===== src/rtl/fifo_ser_pkg.sv =====
// Shared types and sizing helpers for the FIFO word serializer.
package fifo_ser_pkg;

  typedef enum logic [1:0] {
    IDLE   = 2'd0,
    SHIFT  = 2'd1,
    PARITY = 2'd2,
    GAP    = 2'd3
  } ser_state_t;

  // Bits needed to hold a counter running 0..n-1, never narrower than 1.
  function automatic int cnt_width(input int n);
    return (n <= 2) ? 1 : $clog2(n);
  endfunction

endpackage


===== src/rtl/ser_bit_tick.sv =====
// Serial bit-period divider: emits one tick on the last clock of every CLK_DIV-clock bit period.
module ser_bit_tick
  import fifo_ser_pkg::*;
#(
  parameter int CLK_DIV = 4
) (
  input  logic clk,
  input  logic rst_n,
  input  logic clear,
  input  logic run,
  output logic tick
);

  localparam int DW = cnt_width(CLK_DIV);
  localparam logic [DW-1:0] DIV_LAST = DW'(CLK_DIV - 1);

  logic [DW-1:0] div_cnt_q, div_cnt_d;

  assign tick = run && (div_cnt_q == DIV_LAST);

  // NOTE: every variable driven here gets a default first, so no path can infer a latch.
  always_comb begin
    div_cnt_d = div_cnt_q;
    if (clear || tick) div_cnt_d = '0;
    else if (run)      div_cnt_d = div_cnt_q + DW'(1);
  end

  // NOTE: state flops use non-blocking assignments and reset asynchronously on rst_n low.
  always_ff @(posedge clk or negedge rst_n) begin
    if (!rst_n) div_cnt_q <= '0;
    else        div_cnt_q <= div_cnt_d;
  end

endmodule


===== src/rtl/fifo_word_serializer.sv =====
// Pops words from the word FIFO and shifts them out MSB-first with a frame strobe.
// Optional even-parity bit after the LSB when FIFO_SER_PARITY_EN is defined.
module fifo_word_serializer
  import fifo_ser_pkg::*;
#(
  parameter int BITS     = 12,
  parameter int CLK_DIV  = 4,
  parameter int GAP_BITS = 1
) (
  input  logic            clk,
  input  logic            rst_n,
  input  logic            enable,
  input  logic            fifo_ready,
  input  logic [BITS-1:0] fifo_data,
  output logic            fifo_read,
  output logic            ser_data,
  output logic            ser_frame,
  output logic            busy,
  output logic            word_done
);

  localparam int BW = cnt_width(BITS);
  localparam int GW = cnt_width(GAP_BITS);
  localparam logic [BW-1:0] BIT_LAST = BW'(BITS - 1);
  localparam logic [GW-1:0] GAP_LAST = GW'((GAP_BITS > 0) ? GAP_BITS - 1 : 0);
  localparam ser_state_t POST_FRAME = (GAP_BITS > 0) ? GAP : IDLE;

  ser_state_t      state_q, state_d;
  logic [BITS-1:0] shift_q, shift_d;
  logic [BW-1:0]   bit_cnt_q, bit_cnt_d;
  logic [GW-1:0]   gap_cnt_q, gap_cnt_d;
  logic            tick;
`ifdef FIFO_SER_PARITY_EN
  logic            parity_q, parity_d;
`endif

  ser_bit_tick #(.CLK_DIV(CLK_DIV)) u_tick (
    .clk   (clk),
    .rst_n (rst_n),
    .clear (fifo_read),
    .run   (busy),
    .tick  (tick)
  );

  always_comb begin
    state_d   = state_q;
    shift_d   = shift_q;
    bit_cnt_d = bit_cnt_q;
    gap_cnt_d = gap_cnt_q;
`ifdef FIFO_SER_PARITY_EN
    parity_d  = parity_q;
`endif
    fifo_read = 1'b0;
    word_done = 1'b0;
    case (state_q)
      IDLE: if (enable && fifo_ready) begin
        fifo_read = 1'b1;
        shift_d   = fifo_data;
        bit_cnt_d = BIT_LAST;
        gap_cnt_d = '0;
`ifdef FIFO_SER_PARITY_EN
        parity_d  = ^fifo_data;
`endif
        state_d   = SHIFT;
      end
      SHIFT: if (tick) begin
        if (bit_cnt_q == '0) begin
`ifdef FIFO_SER_PARITY_EN
          state_d   = PARITY;
`else
          word_done = 1'b1;
          state_d   = POST_FRAME;
`endif
        end else begin
          shift_d   = shift_q << 1;
          bit_cnt_d = bit_cnt_q - BW'(1);
        end
      end
`ifdef FIFO_SER_PARITY_EN
      PARITY: if (tick) begin
        word_done = 1'b1;
        state_d   = POST_FRAME;
      end
`endif
      GAP: if (tick) begin
        if (gap_cnt_q == GAP_LAST) state_d = IDLE;
        else                       gap_cnt_d = gap_cnt_q + GW'(1);
      end
      default: state_d = IDLE;
    endcase
  end

  always_ff @(posedge clk or negedge rst_n) begin
    if (!rst_n) begin
      state_q   <= IDLE;
      shift_q   <= '0;
      bit_cnt_q <= '0;
      gap_cnt_q <= '0;
`ifdef FIFO_SER_PARITY_EN
      parity_q  <= 1'b0;
`endif
    end else begin
      state_q   <= state_d;
      shift_q   <= shift_d;
      bit_cnt_q <= bit_cnt_d;
      gap_cnt_q <= gap_cnt_d;
`ifdef FIFO_SER_PARITY_EN
      parity_q  <= parity_d;
`endif
    end
  end

  // Line outputs depend only on flops so they cannot glitch on input changes.
  always_comb begin
    ser_data  = 1'b0;
    ser_frame = 1'b0;
    case (state_q)
      SHIFT: begin
        ser_data  = shift_q[BITS-1];
        ser_frame = 1'b1;
      end
`ifdef FIFO_SER_PARITY_EN
      PARITY: begin
        ser_data  = parity_q;
        ser_frame = 1'b1;
      end
`endif
      default: ;
    endcase
  end

  assign busy = (state_q != IDLE);

endmodule


===== config.mk =====
export PLATFORM = ihp-sg13g2
export DESIGN_NAME = fifo_word_serializer
export DESIGN_NICKNAME = d
export VERILOG_FILES = /design/src/rtl/fifo_ser_pkg.sv /design/src/rtl/ser_bit_tick.sv /design/src/rtl/fifo_word_serializer.sv
export SDC_FILE = /design/constraint.sdc
export NUM_CORES = 1
export LEC_CHECK = 0
export BUFFER_PORTS_ARGS = -buffer_cell sg13g2_buf_2
export CORE_AREA = 18 18 83 86
export CTS_BUF_LIST = sg13g2_buf_4
export CTS_CLUSTER_SIZE = 7
export DETAILED_ROUTE_END_ITERATION = 6
export DIE_AREA = 0 0 101 104
export PLACE_DENSITY = 0.67
export SLEW_MARGIN = 20
export SYNTH_ARGS = -nofsm -noshare
export SYNTH_HDL_FRONTEND = slang
export SYNTH_SLANG_ARGS = --single-unit

===== constraint.sdc =====
create_clock -name clk -period 1.8 [get_ports clk]
set_clock_uncertainty 0.2 [all_clocks]
set_input_delay 0.09 -clock clk [delete_from_list [all_inputs] [get_ports clk]]
set_output_delay 0.09 -clock clk [all_outputs]
set_load 0.02 [all_outputs]

Word-level counts from Yosys, hierarchy flattened
Index checks and enable logic that the tools add are counted.
{"block": "totals", "inputBits": 16, "output_inout_bits": 5, "elab_cells": 56, "ff_bits": 21}
{"block": "classes", "n_reduce_logical": 12, "n_addsub": 3, "n_eq_ne": 9, "n_mux": 27}
{"operator": "$mux 12", "n": 3}
{"operator": "$pmux 12 s2", "n": 1}
{"operator": "$mux 2", "n": 7}
{"operator": "$mux 4", "n": 3}
{"operator": "$mux 1", "n": 10}
{"operator": "$ne 2x2->1 const B", "n": 4}
{"operator": "$pmux 4 s2", "n": 1}
{"operator": "$reduce_bool 2->1", "n": 4}
{"operator": "$pmux 2 s3", "n": 1}
{"operator": "$reduce_and 5->1", "n": 1}
{"operator": "$eq 2x2->1 const B", "n": 2}
{"operator": "$logic_not 4->1", "n": 1}
{"operator": "$ne 2x1->1 const B", "n": 2}
{"operator": "$reduce_and 4->1", "n": 1}
{"operator": "$sub 4x1->4 const B", "n": 1}
{"operator": "$reduce_and 3->1", "n": 1}
{"operator": "$add 2x1->2 const B", "n": 1}
{"operator": "$eq 2x1->1 const B", "n": 1}
{"operator": "$logic_and 1x1->1", "n": 2}
{"operator": "$logic_not 2->1", "n": 1}
{"operator": "$pmux 1 s2", "n": 1}
{"operator": "$add 1x1->1 const B", "n": 1}
{"operator": "$logic_or 1x1->1", "n": 1}

Logic depth before layout (Yosys ltp)
Gate-level depths: netlist of run 1.
{"block": "depth", "ltp_word": 5, "depth_mapped": 6, "depth_no_buf": 5}

By module
Synthesis of run 1 repeated with hierarchy kept, for this count alone.
{"block": "unflattened", "hier_cells": 86, "hier_area_um2": 1837.9}
{"mod": "fifo_word_serializer", "seq_area_each_um2": 881.8, "instances": 1, "area_each_um2": 1665.6, "cells_each": 77}
{"mod": "ser_bit_tick", "seq_area_each_um2": 98.0, "instances": 1, "area_each_um2": 172.4, "cells_each": 9}

Worst setup path after synthesis of run 1
OpenSTA, ideal clock, no wires.
{"block": "synth_path", "path_type": "register to register", "start": "register state_q[1]", "end": "register bit_cnt_q[1]", "arrival_time_ns": 0.835, "path_stages_with_launch": 7, "period_less_slack_ns": 1.174, "required_time_ns": 1.461, "setup_time_ns": 0.139, "setup_slack_ns": 0.626, "path_buffers": 1, "cell_sequence": "dfrbpq_1 > nor2_2 > nand3_1 > inv_4 > nor2_2 > buf_8 > a221oi_1"}
{"block": "synth_between", "elab_chain_len": 4, "elab_cells_between_ends": 10, "classes_between": "eq/ne (4); mux (1); reduce/logical (5)"}
{"element": "start: declaration", "line": "fifo_word_serializer.sv:28", "source": "ser_state_t state_q, state_d;"}
{"element": "start signal: assignment", "line": "fifo_word_serializer.sv:103", "source": "state_q <= state_d;"}
{"element": "$reduce_bool 2->1", "line": "fifo_word_serializer.sv:132", "source": "assign busy = (state_q != IDLE);"}
{"element": "$logic_and 1x1->1", "line": "ser_bit_tick.sv:19", "source": "assign tick = run && (div_cnt_q == DIV_LAST);"}
{"element": "$ne 2x1->1 (no line)"}
{"element": "$reduce_and 4->1 (no line)"}
{"element": "end signal: assignment", "line": "fifo_word_serializer.sv:105", "source": "bit_cnt_q <= bit_cnt_d;"}
{"element": "end: declaration", "line": "fifo_word_serializer.sv:30", "source": "logic [BW-1:0] bit_cnt_q, bit_cnt_d;"}
Several ways; a longest one is shown, not always the timed one.
A chain may end at the register's enable or synchronous reset.

Worst setup path after layout of run 1
{"block": "layout_path", "start": "register state_q[1]", "end": "register shift_q[3]"}
{"block": "layout_between", "elab_chain_len": 4, "elab_cells_between_ends": 10, "classes_between": "eq/ne (4); mux (1); reduce/logical (5)"}
{"element": "$reduce_bool 2->1", "line": "fifo_word_serializer.sv:132"}
{"element": "$logic_and 1x1->1", "line": "ser_bit_tick.sv:19"}
{"element": "$ne 2x1->1 (no line)"}
{"element": "$reduce_and 4->1 (no line)"}
{"element": "end signal: assignment", "line": "fifo_word_serializer.sv:104", "source": "shift_q <= shift_d;"}
{"element": "end: declaration", "line": "fifo_word_serializer.sv:29", "source": "logic [BITS-1:0] shift_q, shift_d;"}
Several ways; a longest one is shown, not always the timed one.

==> metrics, run 1 <==
final-layout fill cell count 229; worst path cell trace nand2b_1 > buf_1 > buf_1 > mux2_1 > mux2_2; FF+latch area 980 um2; crit share post-route 79.3%; max-slew headroom at the worst pin 90.4%; portion of total power attributed to sequential cells a little under three fifths; area grow syn2layout 24.6%; max-cap viol count 0; internal power of the cells approximately 0.0014 W; Routability Congestion 0.493; share of final-layout standard cells stronger than drive strength 1 a little over a quarter; count of instances resized after the clock tree is built 0; Die W just over 100 um; highest fanout seen on the critical path 8; overflow left after global routing 0; Num CTS Buffers 5; net switching power just over 0.0004 W; Tightest Pin Transition approximately 240 ps; Net Sw Frac 23.2%; count of port buffers added during placement 20; latest clock arrival within the worst-skew pair 190 ps; number of warnings printed during yosys synthesis 1; Detailed Routing Iterations Pass 1 3; average footprint of a synthesized cell roughly 21 um2; half-perimeter wire length of the detailed placement result around 2100 um; Hold Path Origin enable; Metal2 demand-to-capacity share in global routing between 10% and 20%; Metal3 usage in global routing between 6 and 7%; data required time at the worst endpoint approximately 1700 ps; final setup violation count 0; max-fanout violation count 0; peak clock frequency supported by timing 700 MHz; routed wire length 2880 um; Initial Utilization between 40 and 50%; number of slew-limit violations in the final report 0; Worst setup startpoint state_q[1]; Max Buffers Root-to-Sink 2; #FFs+latches synth 20; Post-CTS Setup Inserts 0; CTS tree done; critical path capture point type flop; die height 104 um; cell family with the largest share of critical-path delay buffers and inverters; cell seen most often among critical-path stages buf_1; maximum level of the CTS H-tree 2; Die Outline Area approximately 11,000 um2; fraction of the yosys area taken by sequential cells between 50% and 60%; slack of the worst reg-to-reg path about 370 ps; setup repair after global routing missed its margin no; Data arrival, critical path ~1300 ps; pin count of the biggest net entering global routing 9; antenna violation net count after detailed routing 0; via count between 700 and 800; DRC violation count after routing 0; Via density between 5 and 6; number of rows created at floorplan 17; category of the critical setup timing path flop to flop; Clock Tree Root buf_4; standby leakage power 129 nW; worst voltage drop across the vdd grid about 3.2 mV; IO Pins 21; post-layout total power 0.00176 W; footprint of the multi-input gates approximately 770 um2; antenna violations before repair 0; sum of negative setup slack 0 ps; post-synthesis cell area 1840 um2; number of hold-slack violations in the final timing report 0; core area ~4100 um2; cells after synthesis 86; type of origin of the critical path flop; worst hold path class input pin to flop; first-pass GRT wire length 4780 um; net count after synthesis between 100 and 150; Unique masters post-synth 25; GR peak layer Metal2; relative contribution of the clock network to total power a little under an eighth; critical register-to-register path startpoint state_q[1]; wire length per cell after detailed routing between 20 and 25 um; # diodes 0; run status finished clean; combined global-route utilization of all metal layers approximately 4.2%; share of total power in combinational logic around a third; clock slew at reported path FFs roughly 40 ps; total power density per cell area roughly 770 nW/um2; CTS sink cnt 20; routing usage on Metal4 0%; minimum clock period around 1400 ps; Tapcells 0; buffers plus inverters on the worst setup path 2; vias in the first global route just under 800; delay contributed by the slowest stage of the critical path about 240 ps; DRC marker count from the first detailed-route iteration 40; Crit-path slowest cell dfrbpq_1; net count reported at finish approximately 140
[cell type report]
class	instances	area share [%]
Inverter	5	1.43
Timing Repair Buffer	38	18.9
Sequential cell	20	42.8
Multi-Input combinational cell	58	33.8
Clock buffer	5	3.17
[state kept, by name, indices dropped and copies added, names as in the netlist]
name,cells
shift_q,12
bit_cnt_q,4
u_tick.div_cnt_q,2
state_q,2
[metal layers]
metal	part of all wire [%]	routed length, um
Metal5	0	0
Metal4	1.2	35
Metal3	45	1290
Metal2	54	1550
[path summary, 6_finish.rpt]
path | to | depth (start not counted)
max in group asynchronous | u_tick.div_cnt_q[0] | 3
worst min register to register | shift_q[0] | 1
worst max-delay path | shift_q[3] | 5
min in group asynchronous | shift_q[2] | 2
worst min-delay path | state_q[0] | 4
worst max register to register | shift_q[3] | 5
[cell families after synthesis]
logic type      share of synthesized area [%]
compound gates                           4.74
simple gates                             13.7
xor+xnor                                 1.58
flops                                    53.3
mux                                      22.0
buf+inv                                  4.64
[power by group through the flow]
| stage | sequential, W | combinational, W | clock (W) |
|---|---|---|---|
| after floorplan | 0.000950 | 0.000525 | 0 |
| after global placement | 0.000973 | 0.000573 | 0 |
| after detailed placement | 0.000976 | 0.000581 | 0 |
| after CTS | 0.000970 | 0.000602 | 0.000203 |
| after global routing | 0.000986 | 0.000654 | 0.000224 |
| final | 0.000967 | 0.000595 | 0.000198 |
[timing repair]
item	4_1_cts	5_1_grt
endpoints found under the hold margin	15	1
endpoints found under the setup margin	0	0
hold buffers	12	1
[metrics by stage]
step	hold slack (ps)	setup slack, ps	cell area [um2]	instances	utilization [%]
after global placement	101	421	2000	108	48.5
after global routing	39.8	266	2290	126	55.4
after detailed placement	104	376	2000	108	48.5
after CTS	7.25	359	2270	125	55.0
after floorplan	-13.0	626	1840	86	-
final	26.1	372	2290	126	55.4
[synth_stat cells]
master    instances  share of area (%)
o21ai_1           2               0.99
buf_4             2                1.6
and2_1            4                2.0
mux2_1           19                 19
nor3_2            1               0.89
a21o_1            2                1.4
nor4_2            1                1.2
and3_1            1               0.69
mux2_2            3                3.3
nor2_1            5                2.0
inv_1             4                1.2
nor3_1            2               0.99
a22oi_1           1               0.59
xor2_1            2                1.6
a221oi_1          1               0.79
dfrbpq_1         20                 53
inv_4             1               0.59
a21oi_1           2               0.99
buf_8             1                1.3
nand3_1           3                1.5
nand2b_1          2               0.99
nor2_2            2                1.2
or2_1             2               0.99
nand2_1           1               0.39
nor2b_1           2               0.99
[placed cells by master, fill, tap and decap left out, drive strengths merged]
| cell type | instances |
|---|---|
| buf | 30 |
| mux2 | 22 |
| dfrbpq | 20 |
| dlygate4sd3 | 13 |
| nor2 | 7 |
| inv | 5 |
| and2 | 4 |
| nand3 | 3 |
| nor3 | 3 |
| nand2b | 2 |
| o21ai | 2 |
| xor2 | 2 |
| a21o | 2 |
| or2 | 2 |
| nor2b | 2 |
| a21oi | 2 |
| nand2 | 1 |
| nor4 | 1 |
| and3 | 1 |
| a22oi | 1 |
| a221oi | 1 |
[worst register-to-register path: stages (launching register included)]
cell and delay (ps):
dfrbpq_1 240, nand2b_1 120, buf_1 180, buf_1 240, mux2_1 210, mux2_2 130
Note: power is estimated with default switching activity, not from simulation.
==> inputs of run 2 (changes only) <==
==> constraint.sdc (replaced) <==
create_clock -name clk -period 1.32 [get_ports clk]
set_clock_uncertainty 0.2 [all_clocks]
set_input_delay 0.066 -clock clk [delete_from_list [all_inputs] [get_ports clk]]
set_output_delay 0.066 -clock clk [all_outputs]
set_load 0.02 [all_outputs]
==> metrics, run 2 (synthesis gave the netlist of run 1 again) <==
total power density per cell area ~1100 nW/um2; uppermost routed layer Metal4; delay contributed by the slowest stage of the critical path between 200 and 250 ps; Detailed Routing Iterations Pass 1 4; top register by number of flip-flops shift_q; number of rows created at floorplan 17; sum of negative setup slack 0 ps; final setup violation count 0; via count between 700 and 800; flip-flop count of the largest register after layout 12; Data arrival, critical path 1090 ps; cell area after layout roughly 2400 um2; Max Buffers Root-to-Sink 2; DRC marker count from the first detailed-route iteration 26; crit share post-route 92.5%; Tightest Pin Transition ~230 ps; worst hold path class input pin to flop; # diodes 0; DRC violation count after routing 0; Die Outline Area between 10,000 and 15,000 um2; die height roughly 100 um; max-fanout violation count 0; Metal3 routed WL around 1300 um; Die W approximately 100 um; Tapcells 0; IO Pins 21; registers with the most flip-flops shift_q x12, bit_cnt_q x4; Routability Congestion between 0.4 and 0.5; Clock Tree Root buf_4; Via density around 5.6; minimum clock period between 1000 and 1500 ps; first-pass GRT wire length approximately 4800 um; type of origin of the critical path flop; combined global-route utilization of all metal layers 4.30%; clock slew at reported path FFs 40 ps; antenna violation net count after detailed routing 0; number of hold-slack violations in the final timing report 2; data required time at the worst endpoint around 1200 ps; run status finished, violations left; pin count of the biggest net entering global routing 9; max-cap viol count 0; DP Cell Count approximately 110; Initial Utilization about 44%; latest clock arrival within the worst-skew pair about 180 ps; peak clock frequency supported by timing about 820 MHz; core area a little over 4000 um2; area grow syn2layout 28.0%; DR WL Metal4 12 um; share of final-layout standard cells stronger than drive strength 1 between 20 and 30%; category of the critical setup timing path flop to flop; CTS tree done; post-placement cell area between 2000 and 2500 um2; Num CTS Buffers 5; half-perimeter wire length of the detailed placement result about 2200 um; standby leakage power between 100 and 150 nW; post-route non-filler standard cell count between 100 and 150; vias in the first global route about 800; Metal2 Wirelength 1590 um; routed wire length about 2900 um; leading cell type in the layout, fill and taps excluded buf_2; worst voltage drop across the vdd grid around 10 mV; critical path capture point type flop; most frequent cells in the layout buf_2, dfrbpq_1, mux2_1; setup repair after global routing missed its margin no; CTS sink cnt 20; max-slew headroom at the worst pin 91.0%; number of slew-limit violations in the final report 0; violated checks negative hold slack; maximum level of the CTS H-tree 2; highest fanout seen on the critical path 8; Crit-path slowest cell dfrbpq_1; net count reported at finish between 100 and 150; antenna violations before repair 0; worst path cell trace nand2b_1 > buf_1 > mux2_1 > mux2_2; overflow left after global routing 0; count of port buffers added during placement 20; hold slack -4.77 ps; wire length per cell after detailed routing roughly 22 um
==> run 2: what timing repair did <==
action | in CTS | in global routing
pin swaps | 0 | 1
setup buffers | 0 | 1
hold endpoints to repair | 17 | 0
hold buffers | 13 | 0
setup endpoints to repair | 1 | 13
gates resized for setup | 1 | 2
==> run 2: final timing paths <==
check	startpoint	to	slack [ps]	depth (start not counted)
max in group asynchronous	rst_n	shift_q[8]	340	3
min in group asynchronous	rst_n	shift_q[1]	280	2
hold / removal	fifo_ready	u_tick.div_cnt_q[0]	-5	4
setup / recovery	state_q[1]	shift_q[2]	100	4
setup reg to reg	state_q[1]	shift_q[2]	100	4
hold reg to reg	shift_q[0]	shift_q[0]	120	1
==> run 2: worst max-delay path: cells and delay by family, from the launching register on <==
kind | cells | cell delay (ps)
buf+inv | 1 | 210
flops | 1 | 230
mux | 2 | 340
simple gates | 1 | 130
==> run 2: final cells by class <==
type                            instances  area (um2)
Clock buffer                            5        72.6
Fill cell                             215        1780
Inverter                                5        32.7
Multi-Input combinational cell         58         777
Sequential cell                        20         980
Timing Repair Buffer                   43         492
==> run 2: report_power, final <==
part	internal [W]	total, W	switching [W]
sequential	0.00120	0.00131	0.000111
clock	0.000139	0.000262	0.000123
combinational	0.000558	0.000902	0.000344
==> run 2: per-layer routing <==
metal | GRT usage [%] | up-vias
Metal1 | - | 406
Metal2 | 10.7 | 321
Metal3 | 7.00 | 7
Metal4 | 0 | 0
Metal5 | 0 | -
==> run 2: through the flow <==
| stage | hold WS (ps) | setup slack, ps | utilization [%] | total power [W] |
|---|---|---|---|---|
| floorplan | -37.0 | 146 | - | 0.00201 |
| global placement | 102 | 65.9 | 49.6 | 0.00217 |
| detailed placement | 106 | 7.95 | 49.6 | 0.00219 |
| CTS | 12.0 | 15.6 | 56.5 | 0.00248 |
| global route | 0.191 | 19.2 | 56.9 | 0.00262 |
| finish | -4.77 | 99.4 | 56.9 | 0.00248 |
==> inputs of run 3 (changes only) <==
--- a/config.mk
+++ b/config.mk
@@ -11,7 +11,8 @@
 export CTS_CLUSTER_SIZE = 7
 export DETAILED_ROUTE_END_ITERATION = 6
 export DIE_AREA = 0 0 101 104
-export PLACE_DENSITY = 0.67
+export HOLD_SLACK_MARGIN = 0.02
+export PLACE_DENSITY = 0.7
 export SLEW_MARGIN = 20
 export SYNTH_ARGS = -nofsm -noshare
 export SYNTH_HDL_FRONTEND = slang
==> constraint.sdc (replaced) <==
create_clock -name clk -period 1 [get_ports clk]
set_clock_uncertainty 0.2 [all_clocks]
set_input_delay 0.05 -clock clk [delete_from_list [all_inputs] [get_ports clk]]
set_output_delay 0.05 -clock clk [all_outputs]
set_load 0.02 [all_outputs]
==> metrics, run 3 (synthesis gave the netlist of run 1 again) <==
run status finished, violations left; violated checks negative setup slack; DP Cell Count between 100 and 150; post-route non-filler standard cell count between 150 and 200; DRC violation count after routing 0; max-slew headroom at the worst pin 93.9%; Tightest Pin Transition ~150 ps; first-pass GRT wire length about 5600 um; setup repair after global routing missed its margin yes; core area roughly 4100 um2; Detailed Routing Iterations Pass 1 4; Data arrival, critical path 1040 ps; Clock Tree Root buf_4; standby leakage power between 100 and 150 nW; total power density per cell area 1370 nW/um2; most frequent cells in the layout buf_1, buf_2, mux2_1; CTS sink cnt 20; max-fanout violation count 0; critical path capture point type flop; final design utilization 67.3%; minimum clock period 1160 ps; antenna violation net count after detailed routing 0; Routability Congestion between 0.4 and 0.5; vias in the first global route a little over 900; combined global-route utilization of all metal layers 4.91%; post-layout total power around 0.0038 W; category of the critical setup timing path flop to flop; pin count of the biggest net entering global routing 9; Die Outline Area about 11,000 um2; Tapcells 0; highest fanout seen on the critical path 4; die height about 100 um; worst voltage drop across the vdd grid between 10 and 15 mV; leading cell type in the layout, fill and taps excluded buf_1; via count 827; top register by number of flip-flops shift_q; Num CTS Buffers 5; routed wire length 3420 um; registers with the most flip-flops shift_q x12, bit_cnt_q x4; number of hold-slack violations in the final timing report 0; peak clock frequency supported by timing around 860 MHz; IO Pins 21; number of slew-limit violations in the final report 0; crit share post-route 116%; max-cap viol count 0; Initial Utilization between 40 and 50%; clock slew at reported path FFs 40 ps; # diodes 0; data required time at the worst endpoint approximately 870 ps; CTS tree done; DRC marker count from the first detailed-route iteration 32; half-perimeter wire length of the detailed placement result ~2400 um; antenna violations before repair 0; hold slack between 60 and 70 ps; wire length per cell after detailed routing approximately 21 um; maximum level of the CTS H-tree 2; overflow left after global routing 0; Via density 5.14; flip-flop count of the largest register after layout 12; final worst setup slack -165 ps; Die W just over 100 um; final setup violation count 20; Max Buffers Root-to-Sink 2; latest clock arrival within the worst-skew pair around 190 ps; area grow syn2layout 51.3%; net count reported at finish 177; share of final-layout standard cells stronger than drive strength 1 between 30% and 40%; number of rows created at floorplan 17; type of origin of the critical path flop; worst hold path class input pin to flop; count of port buffers added during placement 20
==> run 3: worst paths after layout <==
check                              from                  end  slack [ps]  cells after the start
min in group asynchronous         rst_n  u_tick.div_cnt_q[0]         240                      2
min reg2reg                  shift_q[6]           shift_q[6]         120                      1
max reg2reg                bit_cnt_q[1]           shift_q[3]        -160                      5
min                              enable  u_tick.div_cnt_q[1]          60                      6
max in group asynchronous         rst_n           shift_q[1]         160                      3
max                        bit_cnt_q[1]           shift_q[3]        -160                      5
==> run 3: where the power goes <==
group          switching [W]  total (W)  internal (W)
clock network       0.000181   0.000371      0.000190
logic               0.000626    0.00172       0.00109
registers           0.000124    0.00172       0.00160
total               0.000931    0.00381       0.00288
==> run 3: layout make-up <==
type | instances | area (um2)
repair buffers | 71 | 867
flip-flops and latches | 20 | 987
fillers | 195 | 1350
clock buffers | 5 | 72.6
multi-input cells | 58 | 797
clock inverters | 2 | 10.9
inverters | 5 | 47.2
==> run 3: what timing repair did <==
action                                  in CTS  in global routing
pin swaps                                   11                  8
endpoints found under the hold margin       17                  0
endpoints found under the setup margin      21                 24
hold buffers                                13                  0
resized for setup                           15                 15
setup buffers                               10                  9
==> run 3: routing by layer <==
metal | vias up | wire [um] | track usage (%)
Metal2 | 353 | 1990 | 12.9
Metal5 | - | 0 | 0
Metal3 | 8 | 1400 | 7.51
Metal1 | 466 | - | -
Metal4 | 0 | 30 | 0
==> run 3: metrics by stage <==
stage / TNS (ps) / cell area, um2 / setup slack [ps]
finish: -2630 / 2780 / -165
floorplan: -1500 / 1850 / -140
detailed placement: -1450 / 2170 / -123
global placement: -1220 / 2170 / -128
global route: -3730 / 2780 / -229
CTS: -2480 / 2650 / -158
==> run 3: worst max-delay path, stage by stage, from the launching register on <==
cell      delay [ps]
dfrbpq_2         190
nor4_2           170
nor3_2            70
nor2_2           110
buf_2            130
mux2_2           180
